File: src/rtl/sn76489_pkg.sv
// Shared constants and types for the SN76489 register file.
package sn76489_pkg;

    // Latched register index: bits 2:1 = channel, bit 0 = 1 for attenuation.
    localparam logic [2:0] REG_TONE0 = 3'b000;
    localparam logic [2:0] REG_ATT0  = 3'b001;
    localparam logic [2:0] REG_TONE1 = 3'b010;
    localparam logic [2:0] REG_ATT1  = 3'b011;
    localparam logic [2:0] REG_TONE2 = 3'b100;
    localparam logic [2:0] REG_ATT2  = 3'b101;
    localparam logic [2:0] REG_NOISE = 3'b110;
    localparam logic [2:0] REG_ATT3  = 3'b111;

    // Attenuation value meaning "channel silent".
    localparam logic [3:0] ATT_OFF = 4'hF;

    localparam int DEFAULT_CLK_DIV     = 16;
    localparam int DEFAULT_BUSY_CYCLES = 32;

    // Write-acceptance handshake states.
    typedef enum logic {
        ST_IDLE = 1'b0,
        ST_BUSY = 1'b1
    } busy_state_t;

    // Index of the register selected by channel number and type.
    function automatic logic [2:0] reg_index(input logic [1:0] channel, input logic is_att);
        return {channel, is_att};
    endfunction

endpackage

File: src/rtl/sn76489_clock_divider.sv
// Free-running divider producing a one-cycle enable strobe every CLK_DIV clocks.
module sn76489_clock_divider
    import sn76489_pkg::*;
#(
    parameter int CLK_DIV = DEFAULT_CLK_DIV
) (
    input  logic clk,
    input  logic reset_n,
    output logic enable
);

    localparam int W = (CLK_DIV > 2) ? $clog2(CLK_DIV) : 1;
    localparam logic [W-1:0] LAST = W'(CLK_DIV - 1);

    logic [W-1:0] cnt_reg;

    // Counter wraps naturally because CLK_DIV is a power of two.
    always_ff @(posedge clk or negedge reset_n) begin
        if (!reset_n) begin
            cnt_reg <= '0;
        end else begin
            cnt_reg <= cnt_reg + W'(1);
        end
    end

    assign enable = (cnt_reg == LAST);

endmodule

File: src/rtl/sn76489_register_file.sv
// SN76489 programmer-visible registers: latch/data byte decode, busy handshake,
// and the divide-by-CLK_DIV enable strobe for the downstream generators.
module sn76489_register_file
    import sn76489_pkg::*;
#(
    parameter int CLK_DIV     = DEFAULT_CLK_DIV,
    parameter int BUSY_CYCLES = DEFAULT_BUSY_CYCLES
) (
    input  logic       clk,
    input  logic       reset_n,
    input  logic       wr,
    input  logic [7:0] data,
    output logic       ready,
    output logic       enable,
    output logic [9:0] tone0_n,
    output logic [9:0] tone1_n,
    output logic [9:0] tone2_n,
    output logic [3:0] att0,
    output logic [3:0] att1,
    output logic [3:0] att2,
    output logic [3:0] att3,
    output logic [2:0] noise_ctrl,
    output logic       noise_reset
);

    localparam int BW = $clog2(BUSY_CYCLES + 1);
    localparam logic [BW-1:0] BUSY_LOAD = BW'(BUSY_CYCLES - 1);

    busy_state_t     state_reg, state_next;
    logic [BW-1:0]   busy_cnt_reg, busy_cnt_next;
    logic [2:0]      idx_reg, idx_next;
    logic [2:0][9:0] tone_reg, tone_next;
    logic [3:0][3:0] att_reg, att_next;
    logic [2:0]      noise_ctrl_reg, noise_ctrl_next;
    logic            noise_reset_reg, noise_reset_next;

    logic            accept;
    logic            is_latch;
    logic [2:0]      idx_eff;
    logic            noise_hit;

    // A latch byte retargets the write immediately; a data byte uses the held index.
    assign accept    = wr && (state_reg == ST_IDLE);
    assign is_latch  = data[7];
    assign idx_eff   = is_latch ? data[6:4] : idx_reg;
    assign noise_hit = accept && (idx_eff == REG_NOISE);

    assign idx_next         = (accept && is_latch) ? data[6:4] : idx_reg;
    assign noise_ctrl_next  = noise_hit ? data[2:0] : noise_ctrl_reg;
    assign noise_reset_next = noise_hit;

    // Tone periods: latch bytes load the low nibble, data bytes the upper six bits.
    for (genvar gi = 0; gi < 3; gi++) begin : g_tone
        localparam logic [2:0] IDX = reg_index(2'(gi), 1'b0);
        assign tone_next[gi] = !(accept && (idx_eff == IDX)) ? tone_reg[gi] :
                               is_latch ? {tone_reg[gi][9:4], data[3:0]} :
                                          {data[5:0], tone_reg[gi][3:0]};
    end

    // Attenuations: both byte kinds load the full nibble.
    for (genvar gi = 0; gi < 4; gi++) begin : g_att
        localparam logic [2:0] IDX = reg_index(2'(gi), 1'b1);
        assign att_next[gi] = (accept && (idx_eff == IDX)) ? data[3:0] : att_reg[gi];
    end

    // Busy FSM next state: ready stays low for exactly BUSY_CYCLES cycles.
    always_comb begin
        state_next    = state_reg;
        busy_cnt_next = busy_cnt_reg;
        case (state_reg)
            ST_IDLE: begin
                if (wr) begin
                    state_next    = ST_BUSY;
                    busy_cnt_next = BUSY_LOAD;
                end
            end
            ST_BUSY: begin
                if (busy_cnt_reg == '0) begin
                    state_next = ST_IDLE;
                end else begin
                    busy_cnt_next = busy_cnt_reg - BW'(1);
                end
            end
            default: state_next = ST_IDLE;
        endcase
    end

    // State and register update; reset forces idle and power-up values at once.
    always_ff @(posedge clk or negedge reset_n) begin
        if (!reset_n) begin
            state_reg       <= ST_IDLE;
            busy_cnt_reg    <= '0;
            idx_reg         <= REG_TONE0;
            tone_reg        <= '0;
            att_reg         <= {4{ATT_OFF}};
            noise_ctrl_reg  <= '0;
            noise_reset_reg <= 1'b0;
        end else begin
            state_reg       <= state_next;
            busy_cnt_reg    <= busy_cnt_next;
            idx_reg         <= idx_next;
            tone_reg        <= tone_next;
            att_reg         <= att_next;
            noise_ctrl_reg  <= noise_ctrl_next;
            noise_reset_reg <= noise_reset_next;
        end
    end

    sn76489_clock_divider #(
        .CLK_DIV (CLK_DIV)
    ) u_clock_divider (
        .clk     (clk),
        .reset_n (reset_n),
        .enable  (enable)
    );

    assign ready       = (state_reg == ST_IDLE);
    assign tone0_n     = tone_reg[0];
    assign tone1_n     = tone_reg[1];
    assign tone2_n     = tone_reg[2];
    assign att0        = att_reg[0];
    assign att1        = att_reg[1];
    assign att2        = att_reg[2];
    assign att3        = att_reg[3];
    assign noise_ctrl  = noise_ctrl_reg;
    assign noise_reset = noise_reset_reg;

endmodule

File: config.mk
export PLATFORM = asap7
export DESIGN_NAME = sn76489_register_file
export DESIGN_NICKNAME = d
export VERILOG_FILES = /design/src/rtl/sn76489_pkg.sv /design/src/rtl/sn76489_clock_divider.sv /design/src/rtl/sn76489_register_file.sv
export SDC_FILE = /design/constraint.sdc
export NUM_CORES = 1
export LEC_CHECK = 0
export BUFFER_PORTS_ARGS = -buffer_cell BUFx2_ASAP7_75t_R
export CORE_MARGIN = 0.5
export CORE_UTILIZATION = 50
export CORNER = WC
export CTS_BUF_LIST = BUFx8_ASAP7_75t_R
export DETAILED_ROUTE_END_ITERATION = 8
export PLACE_DENSITY = 0.74
export SLEW_MARGIN = 0
export SYNTH_ARGS = -nofsm -noshare
export SYNTH_HDL_FRONTEND = slang
export SYNTH_SLANG_ARGS = --single-unit
File: constraint.sdc
# times in ps, capacitances in fF
create_clock -name clk -period 830 [get_ports clk]
set_input_delay 41.5 -clock clk [delete_from_list [all_inputs] [get_ports clk]]
set_output_delay 41.5 -clock clk [all_outputs]
set_load 1 [all_outputs]
== Word-level counts from Yosys, hierarchy flattened ==
Cells that the tools add are included.
Operators by class
  add/subtract/negate cells: 2
  multiply operators: 0
  div/mod/pow operators: 0
  $lt $le $gt $ge: 0
  eq/ne operators: 10
  shifts and indexed selects: 0
  multiplexer cells: 7
  bitwise gates (word level): 2
  reduce and logical (&&, ||, !) cells: 19
Operators with widths (count)
  $reduce_and A2 Y1: 7
  $eq A3 B3 Y1 const B: 4
  $mux W6: 2
  $pmux W6 S2: 1
  $logic_and A1 B1 Y1: 10
  $eq A3 B2 Y1 const B: 2
  $logic_not A6 Y1: 1
  $sub A6 B1 Y6 const B: 1
  $add A4 B1 Y4 const B: 1
  $eq A4 B4 Y1 const B: 1
  $ne A2 B2 Y1 const B: 2
  $eq A3 B1 Y1 const B: 1
  $logic_not A3 Y1: 1
  $mux W3: 1
  $mux W1: 2
  $not A1 Y1: 2
  $pmux W1 S2: 1
Word-level totals
  bits in registers: 64
  bits in latches: 0
  bits in writable memories: 0
  bits in read-only memories: 0
  input port bits: 11
  output and inout port bits: 52
  word-level logic and storage cells: 56
  memories kept: 0

== Depth between registers and ports, before layout ==
Gate-level depths: netlist of run 1.
  word-level depth: 4
  mapped depth: 6
  mapped depth without buffers: 4

== Modules after synthesis ==
Synthesis of run 1 repeated with hierarchy kept, for this count alone.
Second synthesis, totals
  cell total of the unflattened synthesis: 305
  area, all modules: 44.002 um^2
By module, submodules not included
  sn76489_register_file: times used 1, cells an instance 294, area each 41.743 um^2
  sn76489_clock_divider: times used 1, cells an instance 11, area each 2.260 um^2

== Least setup slack after synthesis of run 1 ==
OpenSTA, ideal clock, no wires.
  kind: register to register
  from: register state_reg
  to: register tone_reg, in the netlist tone1_n[4]
  setup time: 34.1 ps
  data arrival time: 335.1 ps
  setup slack: 460.8 ps
  stages on the path, launching flop included: 7
  path buffers: 2
  path through: DFFASRHQNx1 > BUFx6f > NAND2x2 > OR5x1 > BUFx6f > NAND2x1 > OA21x2
On the way
  word-level cells in the longest chain between the ends: 4
Ends and longest elaborated chain
  start, declared: RTL line sn76489_register_file.sv:29  | busy_state_t state_reg, state_next;
  start signal, assigned: RTL line sn76489_register_file.sv:99  | state_reg <= state_next;
  $not A1 Y1
  $logic_and A1 B1 Y1: RTL line sn76489_register_file.sv:43  | assign accept = wr && (state_reg == ST_IDLE);
  $logic_and A1 B1 Y1: RTL line sn76489_register_file.sv:55  | assign tone_next[gi] = !(accept && (idx_eff == IDX)) ? tone_reg[gi] :
  $reduce_and A2 Y1 (no line)
  end signal, assigned: RTL line sn76489_register_file.sv:102  | tone_reg <= tone_next;
  end, declared: RTL line sn76489_register_file.sv:32  | logic [2:0][9:0] tone_reg, tone_next;
No other way between the ends.
A chain may end at the register's enable or synchronous reset.

== Worst setup path after layout of run 1 ==
  from: register state_reg
  to: register tone_reg, in the netlist tone1_n[7]
The elaborated chain is that of the path after synthesis.

==> out/results.txt, run 1 <==
Final clock skew -> 3.34 ps
Final Wtd Congestion -> 0.518
Layout area overhead -> 22.9%
Routed length on M2 -> 281 um
WP data required -> 876 ps
Share of cells above drive strength 1 -> 27.1%
I/O Buffers -> 62
Critical Path AT -> 456 ps
RSZ-0062 raised after global routing -> no
Core Util, Final -> 63.4%
Worst vdd ir -> 1.69 mV
R2r setup slk -> 419 ps
DP Cell Count -> 482
#FFs+latches synth -> 64
NetSw -> 0.0928 mW
Hold Startpoint -> data[6]
Die H -> 10.4 um
M3 routed WL -> 395 um
DR WL/cell -> 1.57 um
Register area share after synthesis -> 54.8%
Maximum net fanout on the critical path -> 12
Combinational share of power -> 34.9%
Largest net degree at the start of global routing -> 37
Fmax -> 2430 MHz
DP Worst Slack -> 420 ps
Post-DP Area -> 52.0 sq um
Internal power -> 0.195 mW
Sink Count -> 64
Post-CTS Setup Repair Bufs -> 0
Final setup TNS -> 0 ps
Latest clock arrival within the worst-skew pair -> 74 ps
Synth Cell Area -> 44.3 sq um
CTS H-tree depth -> 3
CTS tree -> built
Fill cell count -> 487
Fin crit share -> 49.5%
Critical R2R Capture -> tone1_n[7]
HPWL after DPL -> 566 um
Main flop type after synthesis -> DFFASRHQNx1
DRC -> 0
Power per cell area -> 5300 nW/um^2
First-pass GRT wire length -> 1.31 mm
Mapped Cells -> 305
Most frequent cells in the layout -> DFFASRHQNx1 (64), TIEHIx1 (64), INVx1 (63)
Die Area -> 108 sq um
Post-synth ARST share -> 100%
RR Startpoint -> state_reg
Worst slew margin -> 46.2%
Multi-input gate area -> 15.6 sq um
Vias/cell -> 6.17
Worst setup margin -> 419 ps
Clk pwr share -> 22.0%
Outcome -> complete, no violations
Starting Density -> 51.6%
FF-to-FF path depth -> 4
Startpoint types -> flop
Max-cap violations -> 0
Sequential power share -> 43.1%
# rows -> 34
Global Route Usage Sum -> 9.42%
N_diodes -> 0
Final WL -> 782 um
Hold worst-path end -> idx_reg[2]
Leakage power -> 539 nW
Non-Filler Cell Area, Final -> 54.4 sq um
Final hold slack -> 7.03 ps
Storage cell area -> 24.3 sq um
Max-slew violations -> 0
GRT overflow -> 0
Drt first-iter violations -> 83
CORE AREA -> 85.8 sq um
Clk slew on worst S/H paths -> 21 ps
Yosys cell types -> 29
Ys Warns -> 1
WS Path Type -> reg -> reg
Power, Total -> 0.288 mW
Root Buffer -> BUFx8
Drt pass-1 iters -> 4
WHS Path Cells -> 2
Tmin final -> 411 ps
# nets final -> 437
IO Pins -> 63
Setup crit end kind -> flop
Syn_area_per_cell -> 0.145 sq um
Hold WC Path Type -> in -> reg
Via Count -> 3,081
Post-Layout Cell Count -> 499
Post-DRT Antenna Nets -> 0
DIE WIDTH -> 10.4 um
Final hold violations -> 0
Final-report setup violation count -> 0
Clock buffer depth -> 2
Cts bufs inserted -> 9
WL M4 -> 73 um
Vias in the first global route -> 2,828
Sw Share -> 32.2%
Worst-Margin Slew -> 172 ps
## power groups by stage
stage	Combinational (mW)	Clock, mW	Sequential, mW
6_report	0.100	0.0634	0.124
5_1_grt	0.107	0.0665	0.126
4_1_cts	0.101	0.0639	0.124
3_5_place_dp	0.100	0	0.125
3_3_place_gp	0.0987	0	0.125
2_1_floorplan	0.0747	0	0.121
## worst max-delay path: stages, from the launching register on
cell and delay (ps):
DFFASRHQNx1 129, NAND2x2 42, OR5x1 135, NAND2x1 36, OA21x2 38
## routing by layer
metal  global-route usage [%]  vias up  part of all wire [%]
M1                          -     1149                     -
M2                       21.4     1676                    36
M3                       18.6      208                    51
M4                       3.19       48                   9.3
M5                       3.38        0                   3.8
M6                          0        0                     0
M7                          0        -                     0
## logic make-up after synthesis
group | Yosys count | share of synthesized area (%)
AO/OA/AOI/OAI | 80 | 18.3
buffers and inverters | 80 | 9.85
AND/OR/NAND/NOR | 78 | 16.2
flip-flops | 64 | 54.8
XOR/XNOR | 2 | 0.725
other | 1 | 0.0988
## how the worst max path moves through the flow
stage / start / end
after floorplan: state_reg / tone1_n[4]
after global placement: state_reg / tone1_n[7]
final: state_reg / tone1_n[7]
after CTS: state_reg / tone1_n[7]
after global routing: state_reg / tone1_n[7]
after detailed placement: state_reg / tone1_n[7]
## cell type report
| type | count | area share (%) |
|---|---|---|
| clock buffer | 11 | 3.54 |
| sequential | 64 | 44.6 |
| tap | 68 | 3.65 |
| timing repair buffer | 64 | 8.64 |
| inverter | 63 | 5.07 |
| clock inverter | 5 | 0.670 |
| tie | 64 | 5.15 |
| multi-input combinational | 160 | 28.7 |
## synth_stat cells, drive strengths merged (2+ instances only)
cell	count	area, sq um
AND2	5	0.437
AND3	15	1.31
AND4	3	0.321
AO21	36	3.19
AOI21	13	1.52
BUF	17	1.60
DFFASRHQN	64	24.3
INV	63	2.76
NAND2	27	2.42
NOR2	15	1.31
OA21	20	2.04
OA211	4	0.467
OAI21	4	0.467
OR3	4	0.350
OR4	2	0.204
OR5	4	0.467
XOR2	2	0.321
## what timing repair did
action / CTS / global route
gates resized for setup: 0 / 0
hold buffers: 1 / 0
hold endpoints to repair: 32 / 0
Power figures use the tool's default switching activity.
==> run 2, diff against run 1 <==
==> constraint.sdc (replaced) <==
# times in ps, capacitances in fF
create_clock -name clk -period 380 [get_ports clk]
set_input_delay 19 -clock clk [delete_from_list [all_inputs] [get_ports clk]]
set_output_delay 19 -clock clk [all_outputs]
set_load 1 [all_outputs]
==> out/results.txt, run 2 (synthesis gave the netlist of run 1 again) <==
Leading cell type in the layout, fill and taps excluded -> BUFx2
# rows -> 34 (unchanged)
Vias/cell -> 6.21 (was 6.17)
Critical Path AT -> 404 ps (was 456 ps)
Most frequent cells in the layout -> BUFx2 (76), DFFASRHQNx1 (64), TIEHIx1 (64) (was DFFASRHQNx1 (64), TIEHIx1 (64), INVx1 (63))
Fin crit share -> 94.6% (was 49.5%)
Final Wtd Congestion -> 0.536 (was 0.518)
Sink Count -> 64 (unchanged)
Worst setup margin -> 20.5 ps (was 419 ps)
Hold WC Path Type -> in -> reg (unchanged)
Startpoint types -> flop (unchanged)
First-pass GRT wire length -> 1.32 mm (was 1.31 mm)
WP data required -> 424 ps (was 876 ps)
CORE AREA -> 85.8 sq um (unchanged)
Cts bufs inserted -> 9 (unchanged)
WS Path Type -> reg -> reg (unchanged)
Worst vdd ir -> 3.03 mV (was 1.69 mV)
Power per cell area -> 11,300 nW/um^2 (was 5300 nW/um^2)
Largest net degree at the start of global routing -> 26 (was 37)
Root Buffer -> BUFx8 (unchanged)
Drt pass-1 iters -> 4 (unchanged)
Final-report setup violation count -> 0 (unchanged)
I/O Buffers -> 62 (unchanged)
DP Worst Slack -> 26.3 ps (was 420 ps)
Max-cap violations -> 0 (unchanged)
CTS tree -> built (unchanged)
Outcome -> complete, no violations (unchanged)
Leakage power -> 561 nW (was 539 nW)
WHS Path Cells -> 2 (unchanged)
FF-to-FF path depth -> 4 (unchanged)
Clock buffer depth -> 2 (unchanged)
Setup crit end kind -> flop (unchanged)
RSZ-0062 raised after global routing -> no (unchanged)
Fmax -> 2780 MHz (was 2430 MHz)
Via Count -> 3,204 (was 3,081)
Final hold violations -> 0 (unchanged)
Die Area -> 108 sq um (unchanged)
GRT overflow -> 0 (unchanged)
Vias in the first global route -> 2,758 (was 2,828)
Die H -> 10.4 um (unchanged)
Latest clock arrival within the worst-skew pair -> 73 ps (was 74 ps)
Routed length on M2 -> 290 um (was 281 um)
# nets final -> 454 (was 437)
Drt first-iter violations -> 55 (was 83)
Starting Density -> 51.6% (unchanged)
IO Pins -> 63 (unchanged)
Final WL -> 829 um (was 782 um)
Tmin final -> 359 ps (was 411 ps)
Global Route Usage Sum -> 9.64% (was 9.42%)
N_diodes -> 0 (unchanged)
M3 routed WL -> 411 um (was 395 um)
Worst slew margin -> 45.7% (was 46.2%)
DR WL/cell -> 1.61 um (was 1.57 um)
Hold Buf Count CTS -> 9 (was 1)
DRC -> 0 (unchanged)
HPWL after DPL -> 601 um (was 566 um)
Worst-Margin Slew -> 174 ps (was 172 ps)
DIE WIDTH -> 10.4 um (unchanged)
Final clock skew -> 3.32 ps (was 3.34 ps)
Share of cells above drive strength 1 -> 29.9% (was 27.1%)
CTS H-tree depth -> 3 (unchanged)
Layout area overhead -> 25.6% (was 22.9%)
Post-DRT Antenna Nets -> 0 (unchanged)
Clk slew on worst S/H paths -> 21 ps (about the same)
Final setup TNS -> 0 ps (unchanged)
Max-slew violations -> 0 (unchanged)
Post_cts resized -> 0 (unchanged)
WL M4 -> 89 um (was 73 um)
Maximum net fanout on the critical path -> 13 (was 12)
Post-CTS Setup Repair Bufs -> 0 (unchanged)
Fill cell count -> 471 (was 487)
run 2: cell count changes in the layout (fill, tap and decap cells not counted), sizes merged:
cell  change
BUF      +16
INV       +1
run 2: critical path, cell delays in order (launching register included):
cell	delay, ps
DFFASRHQNx1	99
BUFx2	52
AND4x2	93
AND2x2	51
AO21x1	32
run 2: path summary, 6_finish.rpt:
check                              start             to  slack (ps)
min in group asynchronous        reset_n        att3[1]           7
max                            state_reg        att0[2]          21
max in group asynchronous        reset_n  noise_ctrl[0]         247
min                              data[3]        att2[3]           4
min reg2reg                noise_ctrl[1]  noise_ctrl[1]          86
max reg2reg                    state_reg        att0[2]          21
run 2: area by class of cell:
| type | count | area [sq um] | share of cell area, % |
|---|---|---|---|
| flip-flops and latches | 64 | 24.3 | 43.7 |
| multi-input cells | 160 | 15.6 | 28.0 |
| repair buffers | 81 | 6.04 | 10.9 |
| tie cells | 64 | 2.80 | 5.04 |
| inverters | 63 | 2.76 | 4.96 |
| well taps | 68 | 1.98 | 3.57 |
| clock buffers | 10 | 1.75 | 3.15 |
| clock inverters | 6 | 0.408 | 0.735 |
run 2: report_power, final:
part           total (mW)  internal [mW]  switching, mW
clock               0.132         0.0737         0.0583
combinational       0.227          0.120          0.107
sequential          0.269          0.228         0.0406
total               0.628          0.422          0.206
run 2: metal layers:
layer / track usage, % / share of wire [%] / vias up
M7: 0 / 0 / -
M6: 0 / 0 / 0
M5: 3.84 / 4.5 / 0
M4: 3.04 / 11 / 51
M3: 18.3 / 50 / 233
M2: 22.6 / 35 / 1737
M1: - / - / 1183
run 2: metrics by stage:
stage | area [sq um] | instances | power, mW | hold slack (ps) | utilization, %
floorplan | 47.0 | 368 | 0.427 | -23.8 | -
global placement | 52.8 | 491 | 0.493 | 46.3 | 61.5
detailed placement | 52.8 | 491 | 0.498 | 47.2 | 61.5
CTS | 55.6 | 516 | 0.630 | 3.26 | 64.8
global route | 55.6 | 516 | 0.650 | 2.03 | 64.8
finish | 55.6 | 516 | 0.628 | 3.71 | 64.8
==> run 3, diff against run 2 <==
--- a/config.mk
+++ b/config.mk
@@ -9,7 +9,6 @@
 export CORE_MARGIN = 0.5
 export CORE_UTILIZATION = 50
 export CORNER = WC
-export CTS_BUF_LIST = BUFx8_ASAP7_75t_R
 export DETAILED_ROUTE_END_ITERATION = 8
 export PLACE_DENSITY = 0.74
 export SLEW_MARGIN = 0
==> out/results.txt, run 3 (synthesis gave the netlist of run 1 again) <==
Vias/cell -> 6.19 (was 6.21)
Tmin final -> 366 ps (was 359 ps)
Post-DRT Antenna Nets -> 0 (unchanged)
Outcome -> complete, no violations (unchanged)
I/O Buffers -> 62 (unchanged)
DRC -> 0 (unchanged)
Sink Count -> 64 (unchanged)
WP data required -> 449 ps (was 424 ps)
Routed length on M2 -> 293 um (was 290 um)
First-pass GRT wire length -> 1.36 mm (was 1.32 mm)
Final hold violations -> 0 (unchanged)
M3 routed WL -> 424 um (was 411 um)
Critical Path AT -> 436 ps (was 404 ps)
Latest clock arrival within the worst-skew pair -> 95 ps (was 73 ps)
Leakage power -> 566 nW (was 561 nW)
Worst slew margin -> 36.8% (was 45.7%)
Global Route Usage Sum -> 9.98% (was 9.64%)
Drt first-iter violations -> 63 (was 55)
Leading cell type in the layout, fill and taps excluded -> BUFx2 (unchanged)
Clk slew on worst S/H paths -> 50 ps (was 21 ps)
Worst-Margin Slew -> 202 ps (was 174 ps)
Clock buffer depth -> 2 (unchanged)
Cts bufs inserted -> 9 (unchanged)
DP Cell Count -> 491 (unchanged)
Slowest stage delay, CP -> 108 ps (was 99 ps)
Post_cts resized -> 0 (unchanged)
# rows -> 34 (unchanged)
Post-Layout Cell Count -> 529 (was 516)
Hold worst-path end -> att2[1] (was att2[3])
CORE AREA -> 85.8 sq um (unchanged)
N_diodes -> 0 (unchanged)
Layout area overhead -> 27.0% (was 25.6%)
Most frequent cells in the layout -> BUFx2 (98), DFFASRHQNx1 (64), TIEHIx1 (64) (was BUFx2 (76), DFFASRHQNx1 (64), TIEHIx1 (64))
WL M4 -> 100 um (was 89 um)
Worst setup margin -> 13.5 ps (was 20.5 ps)
Maximum net fanout on the critical path -> 13 (unchanged)
Hold WC Path Type -> in -> reg (unchanged)
R2r setup slk -> 14 ps (was 21 ps)
Max-slew violations -> 0 (unchanged)
Core Util, Final -> 65.5% (was 64.8%)
DP Worst Slack -> 26.3 ps (unchanged)
Critical R2R Capture -> att0[2] (unchanged)
DR WL/cell -> 1.61 um (about the same)
IO Pins -> 63 (unchanged)
Starting Density -> 51.6% (unchanged)
CTS tree -> built (unchanged)
HPWL after DPL -> 601 um (unchanged)
Final Wtd Congestion -> 0.536 (unchanged)
Drt pass-1 iters -> 4 (unchanged)
RSZ-0062 raised after global routing -> no (unchanged)
GRT overflow -> 0 (unchanged)
Post-CTS Setup Repair Bufs -> 0 (unchanged)
Worst vdd ir -> 2.75 mV (was 3.03 mV)
Die H -> 10.4 um (unchanged)
FF-to-FF path depth -> 4 (unchanged)
Power per cell area -> 10,900 nW/um^2 (was 11,300 nW/um^2)
Via Count -> 3,272 (was 3,204)
CTS H-tree depth -> 3 (unchanged)
Fin crit share -> 96.4% (was 94.6%)
CP delay by family, top -> simple AND/OR/NAND/NOR gates (unchanged)
Root Buffer -> BUFx2 (was BUFx8)
Slowest stage cell on the critical path -> DFFASRHQNx1 (unchanged)
Share of cells above drive strength 1 -> 31.9% (was 29.9%)
Final setup TNS -> 0 ps (unchanged)
Max-cap violations -> 0 (unchanged)
DIE WIDTH -> 10.4 um (unchanged)
WHS Path Cells -> 4 (was 2)
Fmax -> 2730 MHz (was 2780 MHz)
Startpoint types -> flop (unchanged)
WS Path Type -> reg -> reg (unchanged)
Largest net degree at the start of global routing -> 28 (was 26)
Final clock skew -> 8.89 ps (was 3.32 ps)
Buffers and inverters on the worst path -> 1 (unchanged)
Die Area -> 108 sq um (unchanged)
Vias in the first global route -> 2,803 (was 2,758)
RR Startpoint -> state_reg (unchanged)
Hold Startpoint -> data[1] (was data[3])
CP cell instances -> BUFx2 > AND4x2 > AND2x2 > AO21x1 (unchanged)
Final WL -> 854 um (was 829 um)
Final-report setup violation count -> 0 (unchanged)
Setup crit end kind -> flop (unchanged)
Crit path launch -> state_reg (unchanged)
# nets final -> 467 (was 454)
## run 3: report_power, final
group	internal, mW	leakage (nW)	switching, mW
combinational	0.121	375	0.108
sequential	0.227	159	0.0405
clock	0.0620	31.6	0.0561
## run 3: worst max-delay path by stage
stage / to / slack [ps] / cells past startpoint
floorplan: tone1_n[4] / 11 / 6
global placement: att0[0] / 32 / 4
detailed placement: att0[2] / 26 / 4
CTS: att0[2] / 17 / 4
global route: enable / 8 / 3
finish: att0[2] / 14 / 4
## run 3: final cells by class
class	count	area (sq um)
Clock buffer	14	1.65
Clock inverter	2	0.175
Tap cell	68	1.98
Timing Repair Buffer	94	6.98
Tie cell	64	2.80
Sequential cell	64	24.3
Inverter	63	2.76
Multi-Input combinational cell	160	15.6
Fill cell	477	29.6
## run 3: layer usage
metal  GRT usage, %  share of wire, %
M4             2.63                12
M2             23.5                34
M5             4.42               4.2
M7                0                 0
M3             19.1                50
M6                0                 0
## run 3: per-stage QoR
stage          total power [mW]  hold slack (ps)  instance area [sq um]
6_report                  0.615             8.98                   56.2
5_1_grt                   0.636             2.88                   56.2
3_3_place_gp              0.493             46.3                   52.8
3_5_place_dp              0.498             47.2                   52.8
2_1_floorplan             0.427            -23.8                   47.0
4_1_cts                   0.615             2.72                   56.0
## run 3: worst reg2reg max path, stage by stage, from the launching register on
cell	delay, ps
DFFASRHQNx1	108
BUFx2	53
AND4x2	94
AND2x2	53
AO21x1	33
## run 3: timing repair
item,in CTS,in global routing
endpoints found under the hold margin,71,6
setup endpoints to repair,0,0
hold buffers,20,2
